**src/rtl/dsi_pkt_protect.sv**
```systemverilog
// DSI transmit packet protection: byte-clock divider, header ECC and payload CRC.
// Everything runs on pclk; dsi_clk is a registered output only.
module dsi_pkt_protect #(
  parameter int unsigned DIV_HALF = 1,
  parameter logic [15:0] CRC_SEED = 16'hFFFF
) (
  input  logic        pclk,
  input  logic        dsi_rst,
  output logic        dsi_clk,
  input  logic        hdr_valid,
  input  logic [23:0] hdr_data,
  output logic [7:0]  ecc,
  output logic        ecc_done,
  input  logic        crc_start,
  input  logic        byte_valid,
  input  logic [7:0]  byte_data,
  input  logic        crc_last,
  output logic [15:0] crc,
  output logic        crc_done
);

  localparam int unsigned CNT_W  = 8;
  localparam int unsigned HDR_W  = 24;
  localparam int unsigned PAR_W  = 6;
  localparam int unsigned ECC_W  = 8;
  localparam int unsigned CRC_W  = 16;
  localparam int unsigned BYTE_W = 8;

  localparam logic [CNT_W-1:0] CNT_LAST = CNT_W'(DIV_HALF - 1);
  localparam logic [CRC_W-1:0] CRC_POLY = 16'h8408;

  // ---------------------------------------------------------------------------
  // Clock divider: toggle dsi_clk every DIV_HALF pclk edges.
  // ---------------------------------------------------------------------------
  logic [CNT_W-1:0] div_cnt;
  logic [CNT_W-1:0] div_cnt_nxt;
  logic             dsi_clk_nxt;

  always_comb begin
    div_cnt_nxt = div_cnt + CNT_W'(1);
    dsi_clk_nxt = dsi_clk;
    if (div_cnt == CNT_LAST) begin
      div_cnt_nxt = '0;
      dsi_clk_nxt = ~dsi_clk;
    end
  end

  always_ff @(posedge pclk or negedge dsi_rst) begin
    if (!dsi_rst) begin
      div_cnt <= '0;
      dsi_clk <= 1'b0;
    end else begin
      div_cnt <= div_cnt_nxt;
      dsi_clk <= dsi_clk_nxt;
    end
  end

  // ---------------------------------------------------------------------------
  // Header ECC: 6-bit Hamming parity over DI + WC.
  // ---------------------------------------------------------------------------
  function automatic logic [PAR_W-1:0] hdr_parity(input logic [HDR_W-1:0] d);
    logic [PAR_W-1:0] p;
    p[0] = d[0]  ^ d[1]  ^ d[2]  ^ d[4]  ^ d[5]  ^ d[7]  ^ d[10] ^
           d[11] ^ d[13] ^ d[16] ^ d[20] ^ d[21] ^ d[22] ^ d[23];
    p[1] = d[0]  ^ d[1]  ^ d[3]  ^ d[4]  ^ d[6]  ^ d[8]  ^ d[10] ^
           d[12] ^ d[14] ^ d[17] ^ d[20] ^ d[21] ^ d[22] ^ d[23];
    p[2] = d[0]  ^ d[2]  ^ d[3]  ^ d[5]  ^ d[6]  ^ d[9]  ^ d[11] ^
           d[12] ^ d[15] ^ d[18] ^ d[20] ^ d[21] ^ d[22];
    p[3] = d[1]  ^ d[2]  ^ d[3]  ^ d[7]  ^ d[8]  ^ d[9]  ^ d[13] ^
           d[14] ^ d[15] ^ d[19] ^ d[20] ^ d[21] ^ d[23];
    p[4] = d[4]  ^ d[5]  ^ d[6]  ^ d[7]  ^ d[8]  ^ d[9]  ^ d[16] ^
           d[17] ^ d[18] ^ d[19] ^ d[20] ^ d[22] ^ d[23];
    p[5] = d[10] ^ d[11] ^ d[12] ^ d[13] ^ d[14] ^ d[15] ^ d[16] ^
           d[17] ^ d[18] ^ d[19] ^ d[21] ^ d[22] ^ d[23];
    return p;
  endfunction

  logic [ECC_W-1:0] ecc_nxt;
  logic             ecc_done_nxt;

  always_comb begin
    ecc_nxt      = ecc;
    ecc_done_nxt = 1'b0;
    if (hdr_valid) begin
      ecc_nxt      = {2'b00, hdr_parity(hdr_data)};
      ecc_done_nxt = 1'b1;
    end
  end

  always_ff @(posedge pclk or negedge dsi_rst) begin
    if (!dsi_rst) begin
      ecc      <= '0;
      ecc_done <= 1'b0;
    end else begin
      ecc      <= ecc_nxt;
      ecc_done <= ecc_done_nxt;
    end
  end

  // ---------------------------------------------------------------------------
  // Payload CRC: reflected x^16+x^12+x^5+1, one byte folded per cycle.
  // ---------------------------------------------------------------------------
  function automatic logic [CRC_W-1:0] crc_fold(input logic [CRC_W-1:0] c,
                                                input logic [BYTE_W-1:0] d);
    logic [CRC_W-1:0] r;
    logic             fb;
    r = c;
    for (int i = 0; i < int'(BYTE_W); i++) begin
      fb = r[0] ^ d[i];
      r  = {1'b0, r[CRC_W-1:1]} ^ (fb ? CRC_POLY : '0);
    end
    return r;
  endfunction

  logic [CRC_W-1:0] crc_acc;
  logic [CRC_W-1:0] crc_base;
  logic [CRC_W-1:0] crc_post;
  logic [CRC_W-1:0] crc_acc_nxt;
  logic [CRC_W-1:0] crc_nxt;
  logic             crc_done_nxt;

  // crc_start overrides the accumulator so a byte on the same cycle folds onto the seed.
  always_comb begin
    crc_base     = crc_start ? CRC_SEED : crc_acc;
    crc_post     = byte_valid ? crc_fold(crc_base, byte_data) : crc_base;
    crc_acc_nxt  = crc_post;
    crc_nxt      = crc;
    crc_done_nxt = 1'b0;
    if (crc_last) begin
      crc_acc_nxt  = CRC_SEED;
      crc_nxt      = crc_post;
      crc_done_nxt = 1'b1;
    end
  end

  always_ff @(posedge pclk or negedge dsi_rst) begin
    if (!dsi_rst) begin
      crc_acc  <= CRC_SEED;
      crc      <= '0;
      crc_done <= 1'b0;
    end else begin
      crc_acc  <= crc_acc_nxt;
      crc      <= crc_nxt;
      crc_done <= crc_done_nxt;
    end
  end

endmodule

```
**config.mk**
```make
export PLATFORM = asap7
export DESIGN_NAME = dsi_pkt_protect
export DESIGN_NICKNAME = d
export VERILOG_FILES = /design/src/rtl/dsi_pkt_protect.sv
export SDC_FILE = /design/constraint.sdc
export NUM_CORES = 1
export LEC_CHECK = 0
export BUFFER_PORTS_ARGS = -buffer_cell BUFx2_ASAP7_75t_R
export CORE_ASPECT_RATIO = 0.8
export CORE_UTILIZATION = 57
export CORNER = BC
export CTS_CLUSTER_DIAMETER = 40
export DETAILED_ROUTE_END_ITERATION = 8
export MAX_ROUTING_LAYER = M5
export PLACE_DENSITY = 0.78
export SETUP_SLACK_MARGIN = 30.0
export SKIP_CTS_REPAIR_TIMING = 1
export SLEW_MARGIN = 40
export SYNTH_ARGS = -nofsm -noshare
export SYNTH_HDL_FRONTEND = slang
export SYNTH_SLANG_ARGS = --single-unit
export TNS_END_PERCENT = 20
```
**constraint.sdc**
```tcl
# times in ps, capacitances in fF
create_clock -name pclk -period 200 [get_ports pclk]
set_clock_uncertainty 20 [all_clocks]
set_input_delay 30 -clock pclk [delete_from_list [all_inputs] [get_ports pclk]]
set_output_delay 30 -clock pclk [all_outputs]
set_load 5 [all_outputs]
```
======== Word-level counts from Yosys, hierarchy flattened ========
Cells that the tools add are included.
word-level totals
  register bits ........................... 49
  output and inout bits ................... 27
operators by class
  $add $sub $neg .......................... 1
  multiplexer cells ....................... 14
  bitwise logic cells ..................... 90
  reductions and logical operators ........ 1
operators by type and width
  kind                 count
  $mux 16              11
  $xor 15x16->16       8
  $xor 1x1->1          81
  $add 8x1->8 const B  1
  $logic_not 8->1      1
  $mux 8               1
  $mux 1               2
  $not 1->1            1

======== Longest topological paths before layout ========
Gate-level depths: netlist of the first run.
  depth after elaboration ................. 27
  depth in mapped cells ................... 7
  gate-level depth less buffers ........... 6

======== Worst setup path before layout of the first run ========
OpenSTA, ideal clock, no wires.
  path type ............................... reg2reg
  from .................................... reg div_cnt[0]
  to ...................................... reg div_cnt[7]
  data arrival time ....................... 160.6 ps
  required time ........................... 165.3 ps
  path slack .............................. 4.7 ps
  cell stages (with the launch flop) ...... 5
  path buffers ............................ 0
  cell sequence ........................... DFFASRHQNx1 > OR3x1 > OR3x1 > OR3x1 > XOR2x2
between the ends
  longest elaborated chain between the ends .. 2
  elaborated cells on any way between the ends .. 3
  those cells by class .................... add/sub (1); mux (1); reduce/logical (1)
ends and longest elaborated chain
  item                                                   RTL line  RTL
  start: declaration                                     35        logic [CNT_W-1:0] div_cnt;
  start signal: assignment                               53        div_cnt <= div_cnt_nxt;
  $add 8x1->8 / $logic_not 8->1 (equally long branches)  40, 42
  $mux 8 (*)                                             42        if (div_cnt == CNT_LAST) begin
  via div_cnt_nxt[7]                                     36        logic [CNT_W-1:0] div_cnt_nxt;
Mark *: on every way through the listed nets, which the timed path passes. The rest lies on a longest branch.
A chain may end at the register's enable or synchronous reset.

======== Final worst setup path of the first run ========
  from .................................... reg crc_acc[0]
  to ...................................... reg crc[3]
between the ends
  longest elaborated chain between the ends .. 12
ends and longest elaborated chain
  item                         RTL line  RTL
  start: declaration           115       logic [CRC_W-1:0] crc_acc;
  start signal: assignment     142       crc_acc <= crc_acc_nxt;
  $mux 16                      124       crc_base = crc_start ? CRC_SEED : crc_acc;
  $xor 1x1->1                  109       fb = r[0] ^ d[i];
  $mux 16                      110       r = {1'b0, r[CRC_W-1:1]} ^ (fb ? CRC_POLY : '0);
  $xor 15x16->16 (8 in a row)  110
  $mux 16                      125       crc_post = byte_valid ? crc_fold(crc_base, byte_data) : crc_base;
  end signal: assignment       143       crc <= crc_nxt;
  end: declaration             18        output logic [15:0] crc,
No other way between the ends.

==> flow_metrics.env, run 1 <==
export IMPL_top_usage_layer="M2"
export IMPL_first_pass_iters=4
export IMPL_slowest_stage="DFFASRHQNx1"
export IMPL_yosysWarnings=1
export IMPL_use_m3=0.152
export IMPL_arrival_ps=214
export IMPL_clk_pin_slew_ps=36
export IMPL_diodes=0
export IMPL_hold_path_class="primary input to flip-flop"
export IMPL_detail_route_antenna_nets=0
export IMPL_grt_pass1_wl_um=1260
export IMPL_nets=475
export IMPL_clk_latency_ps=43
export IMPL_synth_seq_cells=49
export IMPL_routed_wl_um=767
export IMPL_grt_usage=0.103
export IMPL_status="finished, violations left"
export IMPL_gr_usage_m4=0.0187
export IMPL_setup_viol=3
export IMPL_ios=65
export IMPL_cts_tree="done"
export IMPL_ys_flop_type="DFFASRHQNx1"
export IMPL_crit_required_ps=212
export IMPL_use_m2=0.187
export IMPL_fin_area_um2=58.3
export IMPL_worstPathMaxFanout=3
export IMPL_cts_buffers=5
export IMPL_crit_path_end="crc[3]$_DFFE_PN0P_"
export IMPL_die_h_um=10.1
export IMPL_grt_overflow=0
export IMPL_io_buffer_count=62
export IMPL_setup_worst_path_start="crc_acc[0]$_DFF_PN1_"
export IMPL_via_count=2833
export IMPL_final_util=0.737
export IMPL_max_freq_mhz=4940
export IMPL_ir_worst_vdd_mv=6.93
export IMPL_reg2reg_from="crc_acc[0]$_DFF_PN1_"
export IMPL_clock_sinks=49
export IMPL_slew_violations=0
export IMPL_grt_pass1_vias=2714
export IMPL_netlist_area_um2=46.9
export IMPL_viasPerCell=5.71
export IMPL_core_area_um2=79.1
export IMPL_hold_viol_final=0
export IMPL_setup_tns_ps=-2.79
export IMPL_die_w_um=12.1
export IMPL_crit_path_cell_trace="XOR2x2 > AND2x2 > XNOR2x2 > XNOR2x1 > AO21x1 > OA21x2"
export IMPL_power_per_cell_area_mw_per_mm2=20600
export IMPL_start_util=0.593
export IMPL_pre_cts_ws_ps=4.87
export IMPL_cp_start_kind="flip-flop"
export IMPL_drc_errors=0
export IMPL_rows=29
export IMPL_hpwlAfterDp_um=620
export IMPL_slowest_delay_ps=57
export IMPL_tightest_slew_ps=60.3
export IMPL_gp_congestion=0.610
export IMPL_layout_cells_non_filler=496
export IMPL_synth_cell_types=28
export IMPL_worst_setup_path_type="flip-flop to flip-flop"
export IMPL_synth_cells=301
export IMPL_p_leak_nw=34.2
export IMPL_first_iter_violations=31
export IMPL_grt_setup_unrepaired="yes"
export IMPL_wire_per_inst_um=1.55
export IMPL_reg2reg_setup_slack_ps=-2
export IMPL_synth_area_per_cell_um2=0.156
export IMPL_die_area_um2=123
export IMPL_cts_root_buf="BUFx2"
export IMPL_violations="negative setup slack"
export IMPL_placedInstanceArea_um2=55.9
export IMPL_end_kind="flip-flop"
export IMPL_ys_seq_area_frac=0.396
export IMPL_period_share=1.01
export IMPL_syn2layout_area_growth_pct=24.3
export IMPL_finalPower_mw=1.20
export IMPL_postSynth_asyncResetShare=1.00
export IMPL_clockBufferDepth=2
export IMPL_grt_max_degree=23
export IMPL_reg2regPathDepth=6
export IMPL_htree_levels=2
export IMPL_max_slew_margin=0.812
export IMPL_period_minus_slack_ps=202
export IMPL_maxCapViolCount=0
export IMPL_dp_cells=473
export IMPL_drive_gt1_frac=0.427
export IMPL_timing_final_ws_setup_ps=-2.36
export IMPL_hold_slack_ps=0.0727
export IMPL_rr_endpoint="crc[3]$_DFFE_PN0P_"
## worst min-delay path by stage
stage / cells after the start / slack [ps] / end / startpoint
2_1_floorplan: 0 / -16 / crc_acc[0]$_DFF_PN1_ / dsi_rst
3_3_place_gp: 1 / 22 / ecc[3]$_DFFE_PN0P_ / dsi_rst
3_5_place_dp: 1 / 22 / ecc[1]$_DFFE_PN0P_ / dsi_rst
4_1_cts: 1 / -30 / ecc[3]$_DFFE_PN0P_ / dsi_rst
5_1_grt: 4 / 0.2 / ecc[3]$_DFFE_PN0P_ / hdr_data[13]
6_report: 4 / 0.07 / crc[5]$_DFFE_PN0P_ / byte_data[2]
## critical path, delay by kind of cell (launching register included)
kind / cells / cell delay (ps)
xor+xnor: 3 / 68
flops: 1 / 57
compound gates: 2 / 31
simple gates: 1 / 15
## registers in the layout (all words and copies together), names as in the netlist
name,cells
ecc,6
ecc_done,1
dsi_clk,1
div_cnt,8
crc_acc,16
crc,16
crc_done,1
## synth_stat cells (5+ instances only)
master	instances	area share
XOR2x2	18	0.062
OA21x2	6	0.013
NAND2x1	9	0.017
NOR2x1	26	0.049
BUFx2	10	0.016
XOR2x1	5	0.019
XNOR2x2	26	0.089
DFFASRHQNx1	49	0.40
AOI22x1	8	0.025
AND3x1	6	0.011
INVx1	27	0.025
AND2x2	14	0.026
AO21x1	22	0.041
OR2x2	16	0.030
XNOR2x1	35	0.13
## layout make-up
type	count	area [um^2]
Tap cell	58	1.69
Clock buffer	5	0.365
Inverter	29	1.31
Fill cell	395	20.8
Multi-Input combinational cell	208	25.9
Sequential cell	49	18.6
Tie cell	51	2.23
Timing Repair Buffer	93	7.73
Clock inverter	3	0.496
## layer usage
layer	vias up	share of wire	wire (um)
M6	0	0	0
M1	1090	-	-
M2	1541	0.40	309
M5	0	0.046	35
M3	159	0.48	367
M4	43	0.072	55
M7	-	0	0
## logic make-up (layout without fill, tap and decap cells)
family | after synthesis | in the layout | synth area share
simple gates | 77 | 77 | 0.146
other cells | 2 | 51 | 0.00187
compound gates | 47 | 47 | 0.106
flops | 49 | 49 | 0.396
xor+xnor | 84 | 84 | 0.300
buf+inv | 42 | 130 | 0.0504
## cells in the final DEF, fill, tap and decap left out, drive strengths merged
cell type / n
AND2: 15
AND3: 6
AND4: 2
AO21: 24
AOI21: 4
AOI22: 8
BUF: 98
CKINVDC: 1
DFFASRHQN: 49
INV: 31
NAND2: 9
NOR2: 26
OA21: 6
OA22: 1
OAI21: 4
OR2: 16
OR3: 3
TIEHI: 49
TIELO: 2
XNOR2: 61
XOR2: 23
## power breakdown
part | switching [mW] | internal [mW] | total [mW] | leakage, nW
logic | 0.287 | 0.314 | 0.601 | 27.9
clock network | 0.134 | 0.0478 | 0.182 | 0.442
registers | 0.0388 | 0.378 | 0.417 | 5.86
total | 0.459 | 0.740 | 1.20 | 34.2
No activity file was read; power rests on OpenSTA's default activity.
==> run 2, diff against run 1 <==
--- a/config.mk
+++ b/config.mk
@@ -6,11 +6,12 @@
 export NUM_CORES = 1
 export LEC_CHECK = 0
 export BUFFER_PORTS_ARGS = -buffer_cell BUFx2_ASAP7_75t_R
-export CORE_ASPECT_RATIO = 0.8
+export CORE_ASPECT_RATIO = 1.1
 export CORE_UTILIZATION = 57
 export CORNER = BC
 export CTS_CLUSTER_DIAMETER = 40
 export DETAILED_ROUTE_END_ITERATION = 8
+export HOLD_SLACK_MARGIN = 12.0
 export MAX_ROUTING_LAYER = M5
 export PLACE_DENSITY = 0.78
 export SETUP_SLACK_MARGIN = 30.0
==> flow_metrics.env, run 2 (synthesis results as in run 1) <==
export IMPL_pre_cts_ws_ps=5.25
export IMPL_routed_wl_m3_um=414
export IMPL_grt_max_degree=28
export IMPL_viasPerCell=5.54
export IMPL_hold_path_class="primary input to flip-flop"
export IMPL_cts_root_buf="BUFx2"
export IMPL_cts_tree="done"
export IMPL_routed_wl_um=785
export IMPL_rows=34
export IMPL_nets=484
export IMPL_first_pass_iters=2
export IMPL_syn2layout_area_growth_pct=25.5
export IMPL_use_m3=0.164
export IMPL_min_delay_start="crc_start"
export IMPL_use_m2=0.171
export IMPL_grt_setup_unrepaired="yes"
export IMPL_worst_setup_path_type="flip-flop to flip-flop"
export IMPL_hold_viol_final=0
export IMPL_wire_per_inst_um=1.53
export IMPL_period_share=0.995
export IMPL_first_iter_violations=48
export IMPL_p_leak_nw=34.4
export IMPL_clock_sinks=49
export IMPL_setup_viol=0
export IMPL_drive_gt1_frac=0.437
export IMPL_layout_common_cells="66 x BUFx2, 49 x DFFASRHQNx1, 49 x TIEHIx1, 38 x BUFx3, 35 x XNOR2x1"
export IMPL_reg2reg_setup_slack_ps=0.9
export IMPL_ios=65
export IMPL_worstPathMaxFanout=3
export IMPL_reg2regPathDepth=6
export IMPL_clk_latency_ps=41
export IMPL_gp_congestion=0.608
export IMPL_start_util=0.595
export IMPL_drt_m2_wl_um=269
export IMPL_drc_errors=0
export IMPL_wl_m4_um=72
export IMPL_die_h_um=11.5
export IMPL_top_usage_layer="M2"
export IMPL_htree_levels=2
export IMPL_placedInstanceArea_um2=56.1
export IMPL_setup_tns_ps=0
export IMPL_gr_usage_m4=0.0284
export IMPL_arrival_ps=208
export IMPL_ir_worst_vdd_mv=6.03
export IMPL_sequentialPowerShare=0.346
export IMPL_slowest_delay_ps=56
export IMPL_period_minus_slack_ps=199
export IMPL_hold_path_end="crc[11]$_DFFE_PN0P_"
export IMPL_fin_area_um2=58.8
export IMPL_diodes=0
export IMPL_die_w_um=10.6
export IMPL_tightest_slew_ps=59.4
export IMPL_core_area_um2=78.8
export IMPL_slowest_stage="DFFASRHQNx1"
export IMPL_reg_top3="crc x16, crc_acc x16, div_cnt x8"
export IMPL_whs_path_depth=4
export IMPL_hpwlAfterDp_um=612
export IMPL_p_int_uw=765
export IMPL_slew_violations=0
export IMPL_hold_slack_ps=11.6
export IMPL_final_common_cell="BUFx2"
export IMPL_detail_route_antenna_nets=0
export IMPL_io_buffer_count=62
export IMPL_rr_endpoint="crc_acc[7]$_DFF_PN1_"
export IMPL_clockBufferDepth=2
export IMPL_max_freq_mhz=5020
export IMPL_clk_pin_slew_ps=32
export IMPL_cp_start_kind="flip-flop"
export IMPL_grt_pass1_vias=2731
export IMPL_cts_buffers=5
export IMPL_combPwrFrac=0.499
export IMPL_grt_usage=0.104
export IMPL_via_count=2850
export IMPL_timing_final_ws_setup_ps=0.938
export IMPL_pwr_share_clk=0.155
export IMPL_grt_pass1_wl_um=1270
export IMPL_switchingPower_uw=438
export IMPL_status="finished, final reports clean"
export IMPL_switching_share=0.364
export IMPL_crit_required_ps=209
export IMPL_crit_path_cell_trace="XOR2x1 > AND2x2 > XNOR2x1 > XNOR2x1 > AOI22x1 > OR2x2"
export IMPL_end_kind="flip-flop"
export IMPL_grt_overflow=0
export IMPL_power_per_cell_area_mw_per_mm2=20400
export IMPL_reg2reg_from="crc_acc[0]$_DFF_PN1_"
export IMPL_critPathMostFrequentCell="XNOR2x1"
export IMPL_maxCapViolCount=0
export IMPL_max_slew_margin=0.814
export IMPL_die_area_um2=123
[run 2: per-stage QoR]
stage	power (mW)	utilization	instances
3_5_place_dp	0.991	0.711	483
2_1_floorplan	0.877	-	350
4_1_cts	1.17	0.720	490
6_report	1.20	0.747	514
5_1_grt	1.24	0.747	514
3_3_place_gp	0.987	0.711	483
[run 2: layout make-up]
class | count | area [um^2]
well taps | 68 | 1.98
clock inverters | 1 | 0.0729
repair buffers | 102 | 8.21
tie cells | 51 | 2.23
inverters | 29 | 1.31
flip-flops and latches | 49 | 18.6
fillers | 430 | 20.0
multi-input cells | 208 | 25.9
clock buffers | 6 | 0.598
[run 2: worst max path at each step]
| stage | endpoint | slack [ps] | cells after the start | start |
|---|---|---|---|---|
| 6_report | crc_acc[7]$_DFF_PN1_ | 0.9 | 6 | crc_acc[0]$_DFF_PN1_ |
| 5_1_grt | crc_acc[7]$_DFF_PN1_ | -2 | 6 | crc_acc[0]$_DFF_PN1_ |
| 4_1_cts | crc_acc[7]$_DFF_PN1_ | 0.1 | 6 | crc_acc[0]$_DFF_PN1_ |
| 3_5_place_dp | crc_acc[7]$_DFF_PN1_ | 5 | 6 | crc_acc[0]$_DFF_PN1_ |
| 2_1_floorplan | div_cnt[7]$_DFF_PN0_ | 5 | 4 | div_cnt[0]$_DFF_PN0_ |
| 3_3_place_gp | crc_acc[7]$_DFF_PN1_ | 7 | 6 | crc_acc[0]$_DFF_PN1_ |
[run 2: metal layers]
metal / up-vias / part of all wire
M4: 33 / 0.092
M1: 1106 / -
M2: 1567 / 0.34
M6: 0 / 0
M7: - / 0
M3: 144 / 0.53
M5: 0 / 0.036
[run 2: worst max-delay path: cells and delay by family (launching register included)]
| family | cells | cell delay (ps) |
|---|---|---|
| xor+xnor | 3 | 63 |
| flops | 1 | 56 |
| simple gates | 2 | 34 |
| compound gates | 1 | 14 |
[run 2: power groups by stage]
stage,Sequential [mW],Clock [mW],Combinational (mW)
2_1_floorplan,0.422,0,0.455
3_3_place_gp,0.425,0,0.562
6_report,0.416,0.186,0.601
5_1_grt,0.419,0.197,0.624
4_1_cts,0.416,0.189,0.567
3_5_place_dp,0.425,0,0.566
==> run 3, diff against run 2 <==
--- a/config.mk
+++ b/config.mk
@@ -5,7 +5,7 @@
 export SDC_FILE = /design/constraint.sdc
 export NUM_CORES = 1
 export LEC_CHECK = 0
-export BUFFER_PORTS_ARGS = -buffer_cell BUFx2_ASAP7_75t_R
+export BUFFER_PORTS_ARGS = -buffer_cell BUFx4_ASAP7_75t_R
 export CORE_ASPECT_RATIO = 1.1
 export CORE_UTILIZATION = 57
 export CORNER = BC
==> flow_metrics.env, run 3 (synthesis results as in run 1) <==
export IMPL_top_layer="M5"
export IMPL_cts_root_buf="BUFx2"
export IMPL_die_h_um=11.5
export IMPL_nFillCells=389
export IMPL_gp_congestion=0.603
export IMPL_timing_final_ws_setup_ps=-0.122
export IMPL_grt_setup_unrepaired="yes"
export IMPL_crit_required_ps=210
export IMPL_arrival_ps=210
export IMPL_setup_viol=1
export IMPL_cts_buffers=5
export IMPL_dp_cells=481
export IMPL_io_buffer_count=62
export IMPL_die_area_um2=123
export IMPL_worstPathMaxFanout=3
export IMPL_grt_overflow=0
export IMPL_slowest_stage="DFFASRHQNx1"
export IMPL_diodes=0
export IMPL_reg2reg_from="crc_acc[0]$_DFF_PN1_"
export IMPL_reg2reg_setup_slack_ps=-0.1
export IMPL_grt_pass1_vias=2753
export IMPL_grt_max_degree=50
export IMPL_maxCapViolCount=0
export IMPL_crit_path_cell_trace="XOR2x2 > AND2x2 > XNOR2x2 > XNOR2x1 > AO21x1 > OA21x2"
export IMPL_clk_latency_ps=42
export IMPL_die_w_um=10.6
export IMPL_whs_path_depth=5
export IMPL_max_freq_mhz=5000
export IMPL_clk_pin_slew_ps=30
export IMPL_cts_tree="done"
export IMPL_min_delay_start="hdr_data[10]"
export IMPL_path_depth=6
export IMPL_routed_wl_m3_um=425
export IMPL_drt_m2_wl_um=268
export IMPL_final_util=0.774
export IMPL_hold_path_end="ecc[5]$_DFFE_PN0P_"
export IMPL_max_slew_margin=0.538
export IMPL_cp_start_kind="flip-flop"
export IMPL_first_pass_iters=3
export IMPL_end_kind="flip-flop"
export IMPL_p_leak_nw=37.0
export IMPL_worst_setup_path_type="flip-flop to flip-flop"
export IMPL_grt_pass1_wl_um=1270
export IMPL_violations="negative setup slack"
export IMPL_syn2layout_area_growth_pct=30.1
export IMPL_slowest_delay_ps=56
export IMPL_slew_violations=0
export IMPL_routed_wl_um=794
export IMPL_hold_viol_final=0
export IMPL_critPathBufInv=0
export IMPL_grt_usage=0.104
export IMPL_hold_path_class="primary input to flip-flop"
export IMPL_pre_cts_ws_ps=4.15
export IMPL_wire_per_inst_um=1.54
export IMPL_wl_m4_um=69
export IMPL_ios=65
export IMPL_tightest_slew_ps=148
export IMPL_clock_sinks=49
export IMPL_ir_worst_vdd_mv=5.62
export IMPL_period_minus_slack_ps=200
export IMPL_core_area_um2=78.8
export IMPL_first_iter_violations=35
export IMPL_layout_common_cells="49 x DFFASRHQNx1, 49 x TIEHIx1, 40 x BUFx4, 35 x XNOR2x1, 28 x BUFx2"
export IMPL_start_util=0.595
export IMPL_period_share=1.00
export IMPL_reg_top3="crc x16, crc_acc x16, div_cnt x8"
export IMPL_hpwlAfterDp_um=610
export IMPL_via_count=2889
export IMPL_detail_route_antenna_nets=0
export IMPL_nets=483
export IMPL_viasPerCell=5.62
export IMPL_finalPower_mw=1.26
export IMPL_drc_errors=0
export IMPL_layout_cells_non_filler=514
export IMPL_htree_levels=2
export IMPL_drive_gt1_frac=0.439
export IMPL_rr_endpoint="crc[3]$_DFFE_PN0P_"
export IMPL_clockBufferDepth=2
export IMPL_critPathTopFamily="XOR/XNOR gates"
export IMPL_power_per_cell_area_mw_per_mm2=20600
export IMPL_hold_slack_ps=12.7
export IMPL_status="finished, violations left"
export IMPL_reg2regPathDepth=6
export IMPL_rows=34
## run 3: cell count changes in the layout (fill, tap and decap cells not counted), sizes merged
cell,before,now
BUF,108,107
INV,30,31
## run 3: power breakdown
part	internal [mW]	total, mW	switching, mW
clock	0.0633	0.186	0.122
combinational	0.359	0.653	0.294
sequential	0.378	0.417	0.0389
## run 3: how the worst max path moves through the flow
stage	end	slack, ps	from
3_5_place_dp	crc[3]$_DFFE_PN0P_	4	crc_acc[0]$_DFF_PN1_
3_3_place_gp	crc[3]$_DFFE_PN0P_	5	crc_acc[0]$_DFF_PN1_
4_1_cts	crc[7]$_DFFE_PN0P_	-0.5	crc_acc[0]$_DFF_PN1_
2_1_floorplan	div_cnt[7]$_DFF_PN0_	5	div_cnt[0]$_DFF_PN0_
6_report	crc[3]$_DFFE_PN0P_	-0.1	crc_acc[0]$_DFF_PN1_
5_1_grt	crc[8]$_DFFE_PN0P_	-4	crc_acc[5]$_DFF_PN1_
## run 3: per-stage QoR
stage,setup TNS [ps],area [um^2]
finish,-0.122,61.0
global route,-18.5,61.0
CTS,-0.863,58.2
detailed placement,0,57.5
global placement,0,57.5
floorplan,0,49.0
## run 3: final cells by class
class                   count  area (um^2)  share of cell area
multi-input cells         208         25.9               0.424
flip-flops and latches     49         18.6               0.304
repair buffers            101         10.3               0.169
tie cells                  51         2.23              0.0366
well taps                  68         1.98              0.0325
inverters                  29         1.33              0.0217
clock buffers               6        0.539             0.00884
clock inverters             2        0.160             0.00263
## run 3: tightest hold or removal path: cells and delay by family
family | cells | cell delay, ps
xor gates and xnor gates | 3 | 28
buffers and inverters | 1 | 16
AOI/OAI and AO/OA | 1 | 14
## run 3: routing by layer
metal,track usage,up-vias
M1,-,1101
M2,0.168,1607
M3,0.166,149
M4,0.0281,32
M5,0.0278,0
M6,-,0
M7,-,-
